## src/rtl/cpu_bus_sync_pkg.sv

```systemverilog
// Shared types and default widths for the CPU cartridge bus front end.
//   m2_state_t  : M2 debounce FSM state (M2_LOW / M2_HIGH)
//   CPU_ADDR_W  : default CPU address width
//   CPU_DATA_W  : default CPU data width
package cpu_bus_pkg;

    typedef enum logic {M2_LOW, M2_HIGH} m2_state_t;

    localparam int CPU_ADDR_W = 16;
    localparam int CPU_DATA_W = 8;

endpackage

```

## src/rtl/cpu_bus_sync_filter.sv

```systemverilog
// 1-bit synchroniser followed by a level debounce FSM (used for M2).
//   clk, rst_n : clock, asynchronous active-low reset
//   d          : raw asynchronous input
//   q_sync     : synchronised (unfiltered) sample
//   level      : filtered level
//   rise, fall : registered 1-clk pulses on accepted 0->1 / 1->0
//   rise_evt,
//   fall_evt   : combinational "edge accepted this cycle"; they become
//                rise/fall on the next clock, letting the parent capture
//                data on the same edge the pulse is registered
module sync_filter
    import cpu_bus_pkg::*;
#(
    parameter int STAGES = 2,
    parameter int FILTER = 3
) (
    input  logic clk,
    input  logic rst_n,
    input  logic d,
    output logic q_sync,
    output logic level,
    output logic rise,
    output logic fall,
    output logic rise_evt,
    output logic fall_evt
);

    localparam int CW = $clog2(FILTER + 1);
    localparam logic [CW-1:0] CNT_LAST = CW'(FILTER - 1);

    logic [STAGES-1:0] sync_q;
    m2_state_t         state, state_next;
    logic [CW-1:0]     cnt, cnt_next;

    assign q_sync = sync_q[STAGES-1];
    assign level  = (state == M2_HIGH);

    always_ff @(posedge clk or negedge rst_n) begin
        if (!rst_n) begin
            sync_q <= '0;
            state  <= M2_LOW;
            cnt    <= '0;
            rise   <= 1'b0;
            fall   <= 1'b0;
        end else begin
            sync_q <= {sync_q[STAGES-2:0], d};
            state  <= state_next;
            cnt    <= cnt_next;
            rise   <= rise_evt;
            fall   <= fall_evt;
        end
    end

    // cnt counts consecutive samples that disagree with the current level;
    // the FILTER-th such sample flips the level.
    always_comb begin
        state_next = state;
        cnt_next   = cnt;
        rise_evt   = 1'b0;
        fall_evt   = 1'b0;
        case (state)
            M2_LOW: begin
                if (q_sync) begin
                    if (cnt == CNT_LAST) begin
                        state_next = M2_HIGH;
                        cnt_next   = '0;
                        rise_evt   = 1'b1;
                    end else begin
                        cnt_next = cnt + 1'b1;
                    end
                end else begin
                    cnt_next = '0;
                end
            end
            M2_HIGH: begin
                if (!q_sync) begin
                    if (cnt == CNT_LAST) begin
                        state_next = M2_LOW;
                        cnt_next   = '0;
                        fall_evt   = 1'b1;
                    end else begin
                        cnt_next = cnt + 1'b1;
                    end
                end else begin
                    cnt_next = '0;
                end
            end
        endcase
    end

endmodule

```

## src/rtl/cpu_bus_sync.sv

```systemverilog
// Front end between the asynchronous NES CPU cartridge bus and the mapper.
// Synchronises all pins, deglitches M2, captures address/R/W at the M2 rise
// and write data at the M2 fall, and flags loss of M2.
//   clk, rst_n   : cart clock, asynchronous active-low reset
//   m2_in        : raw M2 pin
//   cpu_rw_in    : raw R/W pin (1 = read)
//   cpu_addr_in  : raw address pins
//   cpu_data_in  : raw data pins
//   m2           : filtered M2 level
//   m2_rise/fall : 1-clk pulses on accepted M2 edges
//   cpu_addr     : address captured at m2_rise
//   cpu_rw       : R/W captured at m2_rise
//   cpu_data     : last synced data seen while M2 was high, captured at m2_fall
//   rd_start     : m2_rise of a read cycle
//   wr_strobe    : m2_fall of a write cycle (cpu_data valid in the same cycle)
//   cpu_idle     : high while no M2 rise has been accepted for TIMEOUT_CYCLES
module cpu_bus_sync
    import cpu_bus_pkg::*;
#(
    parameter int SYNC_STAGES    = 2,
    parameter int M2_FILTER      = 3,
    parameter int TIMEOUT_CYCLES = 1024,
    parameter int ADDR_W         = CPU_ADDR_W,
    parameter int DATA_W         = CPU_DATA_W
) (
    input  logic              clk,
    input  logic              rst_n,
    input  logic              m2_in,
    input  logic              cpu_rw_in,
    input  logic [ADDR_W-1:0] cpu_addr_in,
    input  logic [DATA_W-1:0] cpu_data_in,
    output logic              m2,
    output logic              m2_rise,
    output logic              m2_fall,
    output logic [ADDR_W-1:0] cpu_addr,
    output logic              cpu_rw,
    output logic [DATA_W-1:0] cpu_data,
    output logic              rd_start,
    output logic              wr_strobe,
    output logic              cpu_idle
);

    localparam int TW = $clog2(TIMEOUT_CYCLES + 1);
    localparam logic [TW-1:0] TO_MAX  = TW'(TIMEOUT_CYCLES);
    localparam logic [TW-1:0] TO_LAST = TW'(TIMEOUT_CYCLES - 1);

    logic [SYNC_STAGES-1:0]             rw_q;
    logic [SYNC_STAGES-1:0][ADDR_W-1:0] addr_q;
    logic [SYNC_STAGES-1:0][DATA_W-1:0] data_q;

    logic              rw_sync;
    logic [ADDR_W-1:0] addr_sync;
    logic [DATA_W-1:0] data_sync;
    logic              m2_sync;
    logic              rise_evt, fall_evt;
    logic [DATA_W-1:0] last_hi_data;
    logic [TW-1:0]     to_cnt;

    sync_filter #(
        .STAGES (SYNC_STAGES),
        .FILTER (M2_FILTER)
    ) u_m2_filter (
        .clk      (clk),
        .rst_n    (rst_n),
        .d        (m2_in),
        .q_sync   (m2_sync),
        .level    (m2),
        .rise     (m2_rise),
        .fall     (m2_fall),
        .rise_evt (rise_evt),
        .fall_evt (fall_evt)
    );

    assign rw_sync   = rw_q[SYNC_STAGES-1];
    assign addr_sync = addr_q[SYNC_STAGES-1];
    assign data_sync = data_q[SYNC_STAGES-1];

    always_ff @(posedge clk or negedge rst_n) begin
        if (!rst_n) begin
            rw_q   <= '0;
            addr_q <= '0;
            data_q <= '0;
        end else begin
            rw_q   <= {rw_q[SYNC_STAGES-2:0], cpu_rw_in};
            addr_q <= {addr_q[SYNC_STAGES-2:0], cpu_addr_in};
            data_q <= {data_q[SYNC_STAGES-2:0], cpu_data_in};
        end
    end

    // Captures use the filter's pre-registered events so captured values
    // appear in the same cycle as the corresponding strobe.
    always_ff @(posedge clk or negedge rst_n) begin
        if (!rst_n) begin
            cpu_addr     <= '0;
            cpu_rw       <= 1'b1;
            cpu_data     <= '0;
            last_hi_data <= '0;
        end else begin
            if (rise_evt) begin
                cpu_addr <= addr_sync;
                cpu_rw   <= rw_sync;
            end
            // Tracks data only while synced M2 is high, so the bus float
            // during the fall filter latency never reaches cpu_data.
            if (m2_sync) begin
                last_hi_data <= data_sync;
            end
            if (fall_evt) begin
                cpu_data <= last_hi_data;
            end
        end
    end

    always_ff @(posedge clk or negedge rst_n) begin
        if (!rst_n) begin
            to_cnt   <= '0;
            cpu_idle <= 1'b1;
        end else if (rise_evt) begin
            to_cnt   <= '0;
            cpu_idle <= 1'b0;
        end else if (to_cnt != TO_MAX) begin
            to_cnt <= to_cnt + 1'b1;
            if (to_cnt == TO_LAST) begin
                cpu_idle <= 1'b1;
            end
        end
    end

    assign rd_start  = m2_rise & cpu_rw;
    assign wr_strobe = m2_fall & ~cpu_rw;

endmodule

```

## config.mk

```make
export PLATFORM = asap7
export DESIGN_NAME = cpu_bus_sync
export DESIGN_NICKNAME = d
export VERILOG_FILES = /design/src/rtl/cpu_bus_sync_pkg.sv /design/src/rtl/cpu_bus_sync_filter.sv /design/src/rtl/cpu_bus_sync.sv
export SDC_FILE = /design/constraint.sdc
export NUM_CORES = 1
export LEC_CHECK = 0
export BUFFER_PORTS_ARGS = -buffer_cell BUFx2_ASAP7_75t_R
export CORE_MARGIN = 2.5
export CORE_UTILIZATION = 60
export CORNER = BC
export CTS_CLUSTER_SIZE = 16
export DETAILED_ROUTE_END_ITERATION = 7
export PLACE_DENSITY = 0.84
export RECOVER_POWER = 50
export SLEW_MARGIN = 20
export SYNTH_ARGS = -nofsm -noshare
export SYNTH_HDL_FRONTEND = slang
export SYNTH_SLANG_ARGS = --single-unit
```

## constraint.sdc

```tcl
# times in ps, capacitances in fF
create_clock -name clk -period 570 [get_ports clk]
set_clock_uncertainty 5 [all_clocks]
set_input_delay 114 -clock clk [delete_from_list [all_inputs] [get_ports clk]]
set_output_delay 114 -clock clk [all_outputs]
set_load 1 [all_outputs]
```

# Word-level counts from Yosys, hierarchy flattened

Cells that the tools add are included.

Register bits: 102
Output and inout bits: 31
ROM bits: 0
Latch bits: 0
Memories kept: 0
Bits of input ports: 28
Word-level logic and storage cells: 45
Memory bits (writable): 0

Order comparisons: 0
Shift-type cells: 0
Muxes and demuxes: 17
Reductions and logical operators: 3
Equality and inequality tests: 3
Bitwise operators: 4
Divide/modulo/power cells: 0
Add/sub/neg operators: 2
Multiply operators: 0

Operators by type and width:

| operator                | count |
|---|---|
| $mux W11                | 2 |
| $add A11 B1 Y11 const B | 1 |
| $eq A11 B10 Y1 const B  | 1 |
| $ne A11 B11 Y1 const B  | 1 |
| $mux W1                 | 10 |
| $mux W2                 | 3 |
| $pmux W2 S2             | 1 |
| $reduce_bool A2 Y1      | 2 |
| $add A2 B1 Y2 const B   | 1 |
| $and A1 B1 Y1           | 2 |
| $eq A2 B2 Y1 const B    | 1 |
| $not A1 Y1              | 2 |
| $pmux W1 S2             | 1 |
| $reduce_and A2 Y1       | 1 |

# Depth between registers and ports, before layout

Gate-level depths: netlist of the first run.

Depth after elaboration: 6
Mapped depth: 6
Depth with buffers taken out: 5

# Hierarchy

Synthesis of the first run repeated with hierarchy kept, for this count alone.

Cells, all modules: 295
Area, all modules: 54.617 um^2

By module, submodules not included:

| module       | sequential area each (um^2) | area an instance (um^2) | cells each | instances |
|---|---|---|---|---|
| cpu_bus_sync | 36.013                      | 50.636                  | 272        | 1 |
| sync_filter  | 2.654                       | 3.980                   | 23         | 1 |

# Worst setup path after synthesis of the first run

OpenSTA, ideal clock, no wires.

Kind: flip-flop to flip-flop
Start: reg to_cnt[0]
End: reg to_cnt[9]
Path slack: 367.1 ps
Required time: 550.4 ps
Arrival: 183.3 ps
Library setup time: 14.6 ps
Cell stages (with the launch flop): 5
Cell sequence: DFFASRHQNx1 > OR5x2 > OR5x1 > XOR2x2 > AND2x2

Cells in the longest elaborated chain, start to end: 3
Elaborated cells on any way between the ends: 5
Those cells by class: add/sub: 1; eq/ne: 1; mux: 2; reduce/logical: 1

Ends and longest elaborated chain:

| what                   | RTL line            | source |
|---|---|---|
| from (decl)            | cpu_bus_sync.sv:57  | `logic [TW-1:0] to_cnt;` |
| from (signal assigned) | cpu_bus_sync.sv:122 | `to_cnt <= to_cnt + 1'b1;` |
| $add A11 B1 Y11        | cpu_bus_sync.sv:122 |  |
| $mux W11               | cpu_bus_sync.sv:121 | `end else if (to_cnt != TO_MAX) begin` |
| $mux W11               | cpu_bus_sync.sv:118 | `end else if (rise_evt) begin` |

Several ways; a longest one is shown, not always the timed one. The select of a mux whose other input is x is not followed.
A chain may end at the register's enable or synchronous reset.

# Worst setup path after layout of the first run

Start: reg cpu_rw
End: out wr_strobe

Cells in the longest elaborated chain, start to end: 2

Ends and longest elaborated chain:

| what                   | RTL line            | source |
|---|---|---|
| from (decl)            | cpu_bus_sync.sv:36  | `output logic cpu_rw,` |
| from (signal assigned) | cpu_bus_sync.sv:101 | `cpu_rw <= rw_sync;` |
| $not A1 Y1             | cpu_bus_sync.sv:130 | `assign wr_strobe = m2_fall & ~cpu_rw;` |
| $and A1 B1 Y1          | cpu_bus_sync.sv:130 |  |
| to (decl)              | cpu_bus_sync.sv:39  | `output logic wr_strobe,` |

Every way passes these cells.

==> metrics.csv, run 1 <==
stage,metric,value,unit
placement,port_buffers,58,
placement,dp_hpwl,599,um
sta,finalHoldViolCount,0,
detailed_routing,ant_nets,0,
setup_path,path_class,reg2out,
cells_and_area,final_area,64.3,sq um
power,seqPwrFrac,0.510,
power,powerDensity,10600,nW/um^2
detailed_routing,route.detailed.drc,0,
global_routing,grt.overflow.total,0,
floorplanning,dieArea,206,sq um
power,peakVddDrop,3.42,mV
sta,fin_crit,253,ps
power,power.switching,200,uW
sta,fmax,3960,MHz
sta,drv_slew,0,
floorplanning,dieHeight,14.4,um
cells_and_area,fin_nets,471,
logic_synthesis,ys_seq_area_frac,0.734,
detailed_routing,drt_iter0_markers,91,
detailed_routing,route.vias.total,2803,
power,p_int,483,uW
detailed_routing,dr_wl_m3,372,um
global_routing,grt_pass1_vias,2558,
clock_network,ctsHoldBuffers,0,
job,maxCapViolCount,0,
setup_path,cp_max_fo,3,
global_routing,grt_max_degree,69,
cells_and_area,final_cell_mix,"DFFASRHQNx1, TIEHIx1, BUFx2",
run_status,run_status,completed,
clock_network,ctsResizeCount,0,
detailed_routing,avgViaCountPerCell,5.47,
power,leakagePower,25.4,nW
sta,rsz0062_at_grt,false,
detailed_routing,wl_per_cell,1.50,um
cells_and_area,areaGrowthSynthToFinish,22.0,%
logic_synthesis,ys_ff_latch,102,
detailed_routing,wl,768,um
floorplanning,die_w,14.4,um
sta,tns,0,ps
global_routing,grt_pass1_wl,1260,um
placement,gp_congestion,0.534,
logic_synthesis,ys_types,24,
sta,fin_crit_sh,0.444,
cells_and_area,fillCellCount,378,
sta,setup_viol,0,
placement,post_dp_cell_area,62.8,sq um
power,finalPower,683,uW
clock_network,clock_sinks,102,
logic_synthesis,synthesis.area,52.7,sq um
power,clock_power_share,0.198,
clock_network,clk_latency,50,ps
clock_network,cts_tree,built,
floorplanning,initial_utilization,0.637,
setup_path,required,451,ps
cells_and_area,drive_gt1_frac,0.274,
cells_and_area,final_cells,512,
placement,post-place-ws,303,ps
floorplanning,num_io_pins,59,
logic_synthesis,syn_area_per_cell,0.189,sq um
detailed_routing,wl_m2,249,um
setup_path,cp-start-kind,flop,
detailed_routing,drtPass1Iterations,2,
floorplanning,rows,33,
worst_hold_path,hp-class,reg2reg,
clock_network,cts_setup_buffers,0,
setup_path,end_kind,output pin,
clock_network,path_clk_slew,31,ps
power,swShare,0.293,
logic_synthesis,postSynthCellCount,279,
clock_network,clock_tree.buffer_depth,2,
clock_network,htree_levels,3,
sta,tightest_slew,222,ps
sta,setup_slack,317,ps
sta,relSlewSlack,0.305,
cells_and_area,seq_area,38.7,sq um
cells_and_area,multi_input_area,10.8,sq um
clock_network,root_buffer,BUFx2,
global_routing,gr-usage-all-layers,0.0476,
power,comb_power_share,0.292,
detailed_routing,wl_m4,100,um
clock_network,cts_made_buffers,9,
cells_and_area,num_antenna_cells,0,
setup_path,cp.arrival,134,ps
floorplanning,core_area,82.8,sq um
logic_synthesis,yosys_warnings,1,
placement,place_inst,498,
==> sequential cells by signal, summed over array words and instances, names as in the netlist <==
| signal | flops |
|---|---|
| to_cnt | 11 |
| u_m2_filter.cnt | 2 |
| u_m2_filter.fall | 1 |
| data_q | 8 |
| data_sync | 8 |
| u_m2_filter.sync_q | 2 |
| u_m2_filter.level | 1 |
| cpu_addr | 16 |
| addr_q | 16 |
| cpu_data | 8 |
| u_m2_filter.rise | 1 |
| last_hi_data | 8 |
| addr_sync | 16 |
| cpu_idle | 1 |
| rw_q | 2 |
| cpu_rw | 1 |
==> cell type report <==
type                            count  area share
Inverter                           61      0.0417
Multi-Input combinational cell    108       0.168
Tie cell                          102      0.0694
Timing Repair Buffer               59      0.0672
Tap cell                           66      0.0299
Clock buffer                       14      0.0225
Sequential cell                   102       0.602
==> power groups by stage <==
| stage | logic [mW] | registers, mW | clock network (mW) |
|---|---|---|---|
| 3_5_place_dp | 0.203 | 0.356 | 0 |
| 5_1_grt | 0.213 | 0.352 | 0.144 |
| 2_1_floorplan | 0.140 | 0.351 | 0 |
| 3_3_place_gp | 0.200 | 0.355 | 0 |
| 6_report | 0.199 | 0.349 | 0.135 |
| 4_1_cts | 0.203 | 0.349 | 0.137 |
==> layer usage <==
metal  part of all wire  vias up  GRT usage
M7                    0        -          0
M6                    0        0          0
M5                0.060        0     0.0236
M4                 0.13       44     0.0311
M3                 0.48      176     0.0894
M2                 0.32     1518     0.0919
M1                    -     1065          -
==> synth_stat cells, drive strengths merged <==
library cell  number  area [sq um]
DFFASRHQN        102          38.7
INV               61          2.68
NAND2             30          2.62
OA21              25          2.55
AND2              13          1.14
AOI21             10          1.17
AND3               8         0.700
BUF                7         0.510
OR3                4         0.437
XOR2               4         0.642
OAI21              3         0.350
AND4               2         0.204
OR4                2         0.219
OR5                2         0.248
AND5               1         0.117
AO21               1        0.0875
NOR2               1        0.0875
OA211              1         0.117
OR2                1        0.0875
TIEHI              1        0.0437
==> final timing paths <==
path                                            start                  to  slack [ps]  cells past startpoint
worst min-delay path                        data_q[2]        data_sync[2]          23                      1
worst max-delay path                           cpu_rw           wr_strobe         317                      2
worst min register to register              data_q[2]        data_sync[2]          23                      1
max in group asynchronous                       rst_n  u_m2_filter.cnt[0]         344                      2
min in group asynchronous                       rst_n         cpu_addr[6]          98                      1
worst max register to register  u_m2_filter.sync_q[1]         cpu_addr[5]         323                      3
==> critical path: stages (launching register included) <==
cell and delay (ps):
DFFASRHQNx1 52, AND2x2 20, BUFx2 13
==> kinds of logic after synthesis <==
| group | after synthesis | synth area share |
|---|---|---|
| AOI/OAI and AO/OA | 40 | 0.0811 |
| DFF | 102 | 0.734 |
| xor gates and xnor gates | 4 | 0.0122 |
| and+or+nand+nor | 64 | 0.111 |
| other | 1 | 0.000830 |
| buffers and inverters | 68 | 0.0606 |
==> through the flow <==
stage	hold slack, ps	utilization
6_report	23.4	0.777
5_1_grt	22.9	0.777
4_1_cts	23.2	0.777
3_5_place_dp	26.1	0.759
3_3_place_gp	25.9	0.759
2_1_floorplan	25.8	-
No activity file was read; power rests on OpenSTA's default activity.
==> run 2: changes to the inputs <==
--- a/config.mk
+++ b/config.mk
@@ -5,13 +5,14 @@
 export SDC_FILE = /design/constraint.sdc
 export NUM_CORES = 1
 export LEC_CHECK = 0
+export ABC_AREA = 1
 export BUFFER_PORTS_ARGS = -buffer_cell BUFx2_ASAP7_75t_R
 export CORE_MARGIN = 2.5
-export CORE_UTILIZATION = 60
+export CORE_UTILIZATION = 52
 export CORNER = BC
 export CTS_CLUSTER_SIZE = 16
 export DETAILED_ROUTE_END_ITERATION = 7
-export PLACE_DENSITY = 0.84
+export PLACE_DENSITY = 0.78
 export RECOVER_POWER = 50
 export SLEW_MARGIN = 20
 export SYNTH_ARGS = -nofsm -noshare
==> constraint.sdc (replaced) <==
# times in ps, capacitances in fF
create_clock -name clk -period 230 [get_ports clk]
set_clock_uncertainty 5 [all_clocks]
set_input_delay 46 -clock clk [delete_from_list [all_inputs] [get_ports clk]]
set_output_delay 46 -clock clk [all_outputs]
set_load 1 [all_outputs]
==> metrics.csv, run 2 <==
stage,metric,value,unit,change
sta,finalHoldViolCount,0,,unchanged
clock_network,clock_tree.buffer_depth,2,,unchanged
cells_and_area,drive_gt1_frac,0.281,,+0.00765
placement,gp_congestion,0.548,,+2.6%
cells_and_area,final_cells,611,,+19%
logic_synthesis,ys.flop_type,DFFASRHQNx1,,
detailed_routing,wl_per_cell,1.46,um,-2.5%
cells_and_area,multi_input_area,12.2,sq um,+13%
sta,fin_crit_sh,0.828,,
logic_synthesis,yosys.area_share.adder,0,,unchanged
sta,fmax,5250,MHz,
sta,tns,0,ps,unchanged
floorplanning,core_area,102,sq um,+24%
clock_network,cts_made_buffers,9,,unchanged
clock_network,clk_latency,50,ps,about the same
logic_synthesis,synth_most_common_cell,DFFASRHQNx1,,
logic_synthesis,ys_ff_latch,102,,unchanged
power,swShare,0.339,,+0.0456
power,power.switching,595,uW,+200%
logic_synthesis,synth_common_cells,"DFFASRHQNx1, INVx1, NOR2x1",,
clock_network,clock_sinks,102,,unchanged
cells_and_area,final_cell_mix,"BUFx2, DFFASRHQNx1, TIEHIx1",,
floorplanning,initial_utilization,0.540,,-0.0964
logic_synthesis,synthTopCellsByArea,"DFFASRHQNx1, NOR2x1, INVx1",,
placement,dp_hpwl,634,um,+5.9%
setup_path,crit_family,flip-flops,,
clock_network,htree_levels,3,,unchanged
logic_synthesis,synth_comb_area_leader,simple AND/OR/NAND/NOR gates,,
setup_path,r2r_slack,48,ps,-275 ps
logic_synthesis,postSynthCellCount,311,,+11%
sta,drv_slew,0,,unchanged
global_routing,grt_pass1_wl,1480,um,+17%
logic_synthesis,synth_top_cell_area_share,0.698,,-0.0356
logic_synthesis,synthXorXnorAreaFrac,0.00579,,-0.00638
logic_synthesis,synthSimpleGateAreaFrac,0.131,,+0.0194
cells_and_area,final_common_cell,BUFx2,,
detailed_routing,route.vias.total,3184,,+14%
clock_network,root_buffer,BUFx2,,
cells_and_area,seq_area,38.7,sq um,unchanged
detailed_routing,route.detailed.drc,0,,unchanged
detailed_routing,avgViaCountPerCell,5.21,,-4.8%
logic_synthesis,synth-compound-area-share,0.0843,,+0.00318
global_routing,gr-usage-all-layers,0.0494,,+0.00181
placement,port_buffers,58,,unchanged
cells_and_area,fillCellCount,468,,+24%
detailed_routing,drtPass1Iterations,4,,+2
setup_path,crit_slowest_cell,DFFASRHQNx1,,
floorplanning,num_io_pins,59,,unchanged
power,seqPwrFrac,0.489,,-0.021
logic_synthesis,synth_top_area_cell,DFFASRHQNx1,,
logic_synthesis,yosys_warnings,1,,unchanged
setup_path,ff2ff_path_depth,5,,+2
detailed_routing,drt_iter0_markers,108,,+19%
floorplanning,rows,37,,+12%
setup_path,cp_max_fo,3,,unchanged
setup_path,path_depth,3,,+1
placement,place_inst,542,,+8.8%
sta,rsz0062_at_grt,false,,
global_routing,grt.overflow.total,0,,unchanged
sta,setup_viol,0,,unchanged
power,leakagePower,27.8,nW,+9.4%
cells_and_area,num_antenna_cells,0,,unchanged
clock_network,cts_tree,built,,
cells_and_area,fin_nets,560,,+19%
floorplanning,die_w,15.3,um,+6.6%
logic_synthesis,syn_area_per_cell,0.178,sq um,-5.7%
setup_path,cp-start-kind,flop,,
sta,tightest_slew,193,ps,-28.9 ps
power,comb_power_share,0.301,,+0.009
worst_hold_path,hp-class,in2async,,
setup_path,critPathMaxStageDelay,50,ps,-2 ps
cells_and_area,areaGrowthSynthToFinish,28.9,%,
setup_path,required,179,ps,-272 ps
detailed_routing,ant_nets,0,,unchanged
floorplanning,dieHeight,15.3,um,+6.6%
power,powerDensity,24600,nW/um^2,+130%
setup_path,worstPathCellList,INVx1 > NOR2x1 > BUFx2,,
setup_path,end_kind,output pin,,
logic_synthesis,ys_seq_area_frac,0.698,,-0.0356
sta,whs,5.68,ps,-17.7 ps
setup_path,cp.arrival,140,ps,+6 ps
floorplanning,dieArea,235,sq um,+14%
logic_synthesis,async_reset_ff_frac,1.00,,unchanged
global_routing,grt_pass1_vias,3101,,+21%
global_routing,grt_max_degree,60,,-13%
logic_synthesis,ys_types,22,,-8.3%
sta,setup_slack,39.5,ps,-278 ps
run_status,run_status,completed,,
detailed_routing,wl,894,um,+16%
power,peakVddDrop,9.02,mV,+160%
setup_path,r2r_end,cpu_addr[3],,
job,maxCapViolCount,0,,unchanged
setup_path,path_class,reg2out,,
power,clock_power_share,0.211,,+0.013
power,p_int,1.16,mW,+140%
setup_path,r2r-start,u_m2_filter.level,,
sta,fin_crit,191,ps,
logic_synthesis,synthesis.area,55.4,sq um,+5.1%
placement,post-place-ws,55.3,ps,-247 ps
clock_network,path_clk_slew,35,ps,+4 ps
setup_path,critPathBufInv,2,,+1
sta,relSlewSlack,0.396,,+0.0902
==> run 2: cell types whose count changed after synthesis, moves of 5 or more <==
cell     change
AND2x2       -8
AO21x1      +26
BUFx2        -5
INVx1       +12
OA21x2      -23
OAI21x1      +9
NOR2x2       +5
NAND2x1     -15
NOR2x1      +36
==> run 2: metrics by stage <==
step | total power, mW | instance area [sq um] | util
5_1_grt | 1.83 | 71.4 | 0.696
2_1_floorplan | 1.22 | 59.8 | -
3_3_place_gp | 1.38 | 66.1 | 0.645
6_report | 1.76 | 71.4 | 0.696
3_5_place_dp | 1.39 | 66.1 | 0.645
4_1_cts | 1.77 | 71.8 | 0.701
==> run 2: routing by layer <==
| layer | vias to the layer above | wire [um] | GRT usage |
|---|---|---|---|
| M1 | 1253 | - | - |
| M2 | 1747 | 291 | 0.0924 |
| M3 | 149 | 457 | 0.100 |
| M4 | 35 | 119 | 0.0355 |
| M5 | 0 | 26 | 0.0145 |
| M6 | 0 | 0 | 0 |
| M7 | - | 0 | 0 |
==> run 2: cells by family (layout without fill, tap and decap cells) <==
family,after synthesis,after routing
XOR/XNOR,2,2
AND/OR/NAND/NOR,76,76
other,1,102
AO/OA/AOI/OAI,47,47
buffers and inverters,83,208
flip-flops,102,102
==> run 2: power by group through the flow <==
stage	clock network, mW	logic [mW]	registers [mW]
6_report	0.370	0.528	0.858
5_1_grt	0.393	0.565	0.868
4_1_cts	0.372	0.539	0.858
3_5_place_dp	0	0.517	0.877
3_3_place_gp	0	0.511	0.873
2_1_floorplan	0	0.360	0.865
==> run 2: worst max path at each step <==
stage,from,endpoint,slack [ps]
6_report,cpu_rw,wr_strobe,39
5_1_grt,cpu_rw,wr_strobe,30
4_1_cts,cpu_rw,wr_strobe,38
3_5_place_dp,u_m2_filter.level,cpu_addr[9],55
3_3_place_gp,u_m2_filter.level,cpu_addr[11],58
2_1_floorplan,u_m2_filter.sync_q[1],cpu_data[6],76
==> run 2: area by class of cell <==
class,count,share of cell area
sequential,102,0.542
multi-input combinational,125,0.171
timing repair buffer,117,0.121
tie,102,0.0625
inverter,75,0.0470
tap,74,0.0302
clock buffer,13,0.0198
clock inverter,3,0.00674
==> run 2: timing repair <==
| action | 4_1_cts | 5_1_grt |
|---|---|---|
| endpoints found under the hold margin | 45 | 0 |
| hold buffers | 53 | 0 |
| gates resized for setup | 0 | 0 |
| setup buffers | 0 | 0 |
==> run 3: changes to the inputs <==
--- a/config.mk
+++ b/config.mk
@@ -5,14 +5,14 @@
 export SDC_FILE = /design/constraint.sdc
 export NUM_CORES = 1
 export LEC_CHECK = 0
-export ABC_AREA = 1
+export ABC_AREA = 0
 export BUFFER_PORTS_ARGS = -buffer_cell BUFx2_ASAP7_75t_R
 export CORE_MARGIN = 2.5
-export CORE_UTILIZATION = 52
+export CORE_UTILIZATION = 51
 export CORNER = BC
 export CTS_CLUSTER_SIZE = 16
 export DETAILED_ROUTE_END_ITERATION = 7
-export PLACE_DENSITY = 0.78
+export PLACE_DENSITY = 0.77
 export RECOVER_POWER = 50
 export SLEW_MARGIN = 20
 export SYNTH_ARGS = -nofsm -noshare
==> constraint.sdc (replaced) <==
# times in ps, capacitances in fF
create_clock -name clk -period 170 [get_ports clk]
set_clock_uncertainty 5 [all_clocks]
set_input_delay 34 -clock clk [delete_from_list [all_inputs] [get_ports clk]]
set_output_delay 34 -clock clk [all_outputs]
set_load 1 [all_outputs]
==> metrics.csv, run 3 (synthesized netlist as in run 1, its figures left out) <==
stage,metric,value,unit,change
sta,fmax,5390,MHz,
power,peakVddDrop,13.3,mV,+48%
clock_network,cts_made_buffers,9,,unchanged
worst_hold_path,hold_path_depth,4,,
sta,tightest_slew,137,ps,-56.3 ps
sta,whs,6.58,ps,+0.894 ps
global_routing,globalRoutem2Util,0.0971,,+0.00468
global_routing,grt-busiest-layer,M3,,
setup_path,ff2ff_path_depth,5,,unchanged
setup_path,end_kind,flop,,
sta,rsz0062_at_grt,true,,
sta,finalHoldViolCount,0,,unchanged
sta,setup_slack,-15.6,ps,-55.0 ps
placement,port_buffers,58,,unchanged
setup_path,cp-start-kind,flop,,
sta,fin_crit,186,ps,
global_routing,grt_pass1_wl,1490,um,+0.74%
floorplanning,core_area,98.2,sq um,-4.2%
clock_network,cts_tree,built,,
cells_and_area,fin_nets,583,,+4.1%
setup_path,path_class,reg2reg,,
placement,post-place-ws,-8.09,ps,-63.4 ps
detailed_routing,wl_m2,298,um,+2.4%
detailed_routing,ant_nets,0,,unchanged
placement,gp_congestion,0.538,,-1.8%
clock_network,clock_tree.buffer_depth,2,,unchanged
floorplanning,num_io_pins,59,,unchanged
run_status,run_status,"complete, but fails checks",,
sta,setup_viol,9,,+9
cells_and_area,final_area,74.0,sq um,+3.6%
global_routing,use_m4,0.0156,,-0.0199
detailed_routing,wl_per_cell,1.41,um,-3.6%
floorplanning,dieArea,230,sq um,-2.0%
clock_network,htree_levels,3,,unchanged
sta,relSlewSlack,0.572,,+0.176
detailed_routing,route.detailed.drc,0,,unchanged
worst_hold_path,hp-class,in2reg,,
setup_path,required,203,ps,+24 ps
clock_network,path_clk_slew,42,ps,+7 ps
cells_and_area,final_cell_mix,"BUFx2, DFFASRHQNx1, TIEHIx1",,
sta,fin_crit_sh,1.09,,
global_routing,grt_max_degree,44,,-27%
global_routing,gr-usage-all-layers,0.0496,,+0.000203
detailed_routing,dr_wl_m3,476,um,+4.2%
global_routing,use_m3,0.108,,+0.00747
floorplanning,die_w,15.2,um,-1.0%
floorplanning,dieHeight,15.2,um,-1.0%
global_routing,grt_pass1_vias,3256,,+5.0%
power,leakagePower,32.1,nW,+15%
setup_path,cp_max_fo,4,,+1
sta,drv_slew,0,,unchanged
floorplanning,rows,36,,-2.7%
global_routing,grt.overflow.total,0,,unchanged
clock_network,root_buffer,BUFx2,,
cells_and_area,num_antenna_cells,0,,unchanged
power,powerDensity,33500,nW/um^2,+36%
setup_path,cp.arrival,219,ps,+79 ps
detailed_routing,drt_iter0_markers,93,,-14%
detailed_routing,wl_m4,71,um,-40%
cells_and_area,drive_gt1_frac,0.421,,+0.140
job,maxCapViolCount,0,,unchanged
placement,post_dp_cell_area,65.2,sq um,-1.4%
detailed_routing,drtPass1Iterations,4,,unchanged
clock_network,clock_sinks,102,,unchanged
clock_network,clk_latency,52,ps,+2 ps
floorplanning,initial_utilization,0.537,,-0.00342
run_status,violations,setup timing,,
detailed_routing,wl,891,um,-0.34%
detailed_routing,avgViaCountPerCell,5.26,,+0.99%
cells_and_area,final_common_cell,BUFx2,,
placement,dp_hpwl,638,um,+0.63%
cells_and_area,areaGrowthSynthToFinish,40.4,%,
detailed_routing,route.vias.total,3326,,+4.5%
run 3: cell count changes in the layout (fill, tap and decap cells not counted), moves of 4 or more:
cell,before,now
OAI21x1,12,3
NAND2x1,15,30
BUFx3,2,27
NOR2x1,37,1
AO21x1,27,1
BUFx2,123,148
AND2x2,5,13
NOR2x2,5,0
OA21x2,2,25
INVx1,72,60
AOI21x1,6,10
BUFx6f,1,5
run 3: worst paths after layout:
path | start | end | slack, ps
setup / recovery | to_cnt[2] | to_cnt[7] | -16
hold / removal | cpu_addr_in[7] | addr_q[7] | 7
setup reg to reg | to_cnt[2] | to_cnt[7] | -16
hold reg to reg | addr_q[0] | addr_sync[0] | 22
max in group asynchronous | rst_n | cpu_data[3] | 85
min in group asynchronous | rst_n | cpu_addr[2] | 12
run 3: per-layer routing:
layer  part of all wire  vias to the layer above
M7                    0                        -
M6                    0                        0
M5                0.051                        0
M4                0.080                       50
M3                 0.53                      176
M2                 0.33                     1809
M1                    -                     1291
run 3: cell type report:
type                    count  area, sq um
repair buffers            171         13.2
multi-input cells         108         10.8
fillers                   477         24.2
clock buffers               9        0.656
flip-flops and latches    102         38.7
well taps                  72         2.10
clock inverters             7         1.41
tie cells                 102         4.46
inverters                  61         2.68
run 3: critical path, cell delays in order, from the launching register on:
cell,delay [ps]
DFFASRHQNx1,48
OR5x2,42
BUFx6f,15
OR3x4,33
NAND2x1,8
AND3x1,19
run 3: where the power goes:
part,switching (mW),internal [mW]
combinational,0.367,0.517
sequential,0.0872,1.05
clock,0.341,0.117
run 3: per-stage QoR:
| stage | instances | utilization | power, mW | TNS [ps] |
|---|---|---|---|---|
| 3_5_place_dp | 526 | 0.664 | 1.95 | -34.0 |
| 5_1_grt | 632 | 0.754 | 2.57 | -155 |
| 2_1_floorplan | 380 | - | 1.65 | -87.0 |
| 4_1_cts | 626 | 0.749 | 2.46 | -102 |
| 6_report | 632 | 0.754 | 2.48 | -104 |
| 3_3_place_gp | 526 | 0.664 | 1.93 | -20.7 |
run 3: what timing repair did:
| action | 4_1_cts | 5_1_grt |
|---|---|---|
| setup buffers | 3 | 6 |
| endpoints found under the hold margin | 36 | 0 |
| hold buffers | 81 | 0 |
| setup endpoints to repair | 11 | 14 |
| pin swaps | 1 | 4 |
| resized for setup | 5 | 2 |
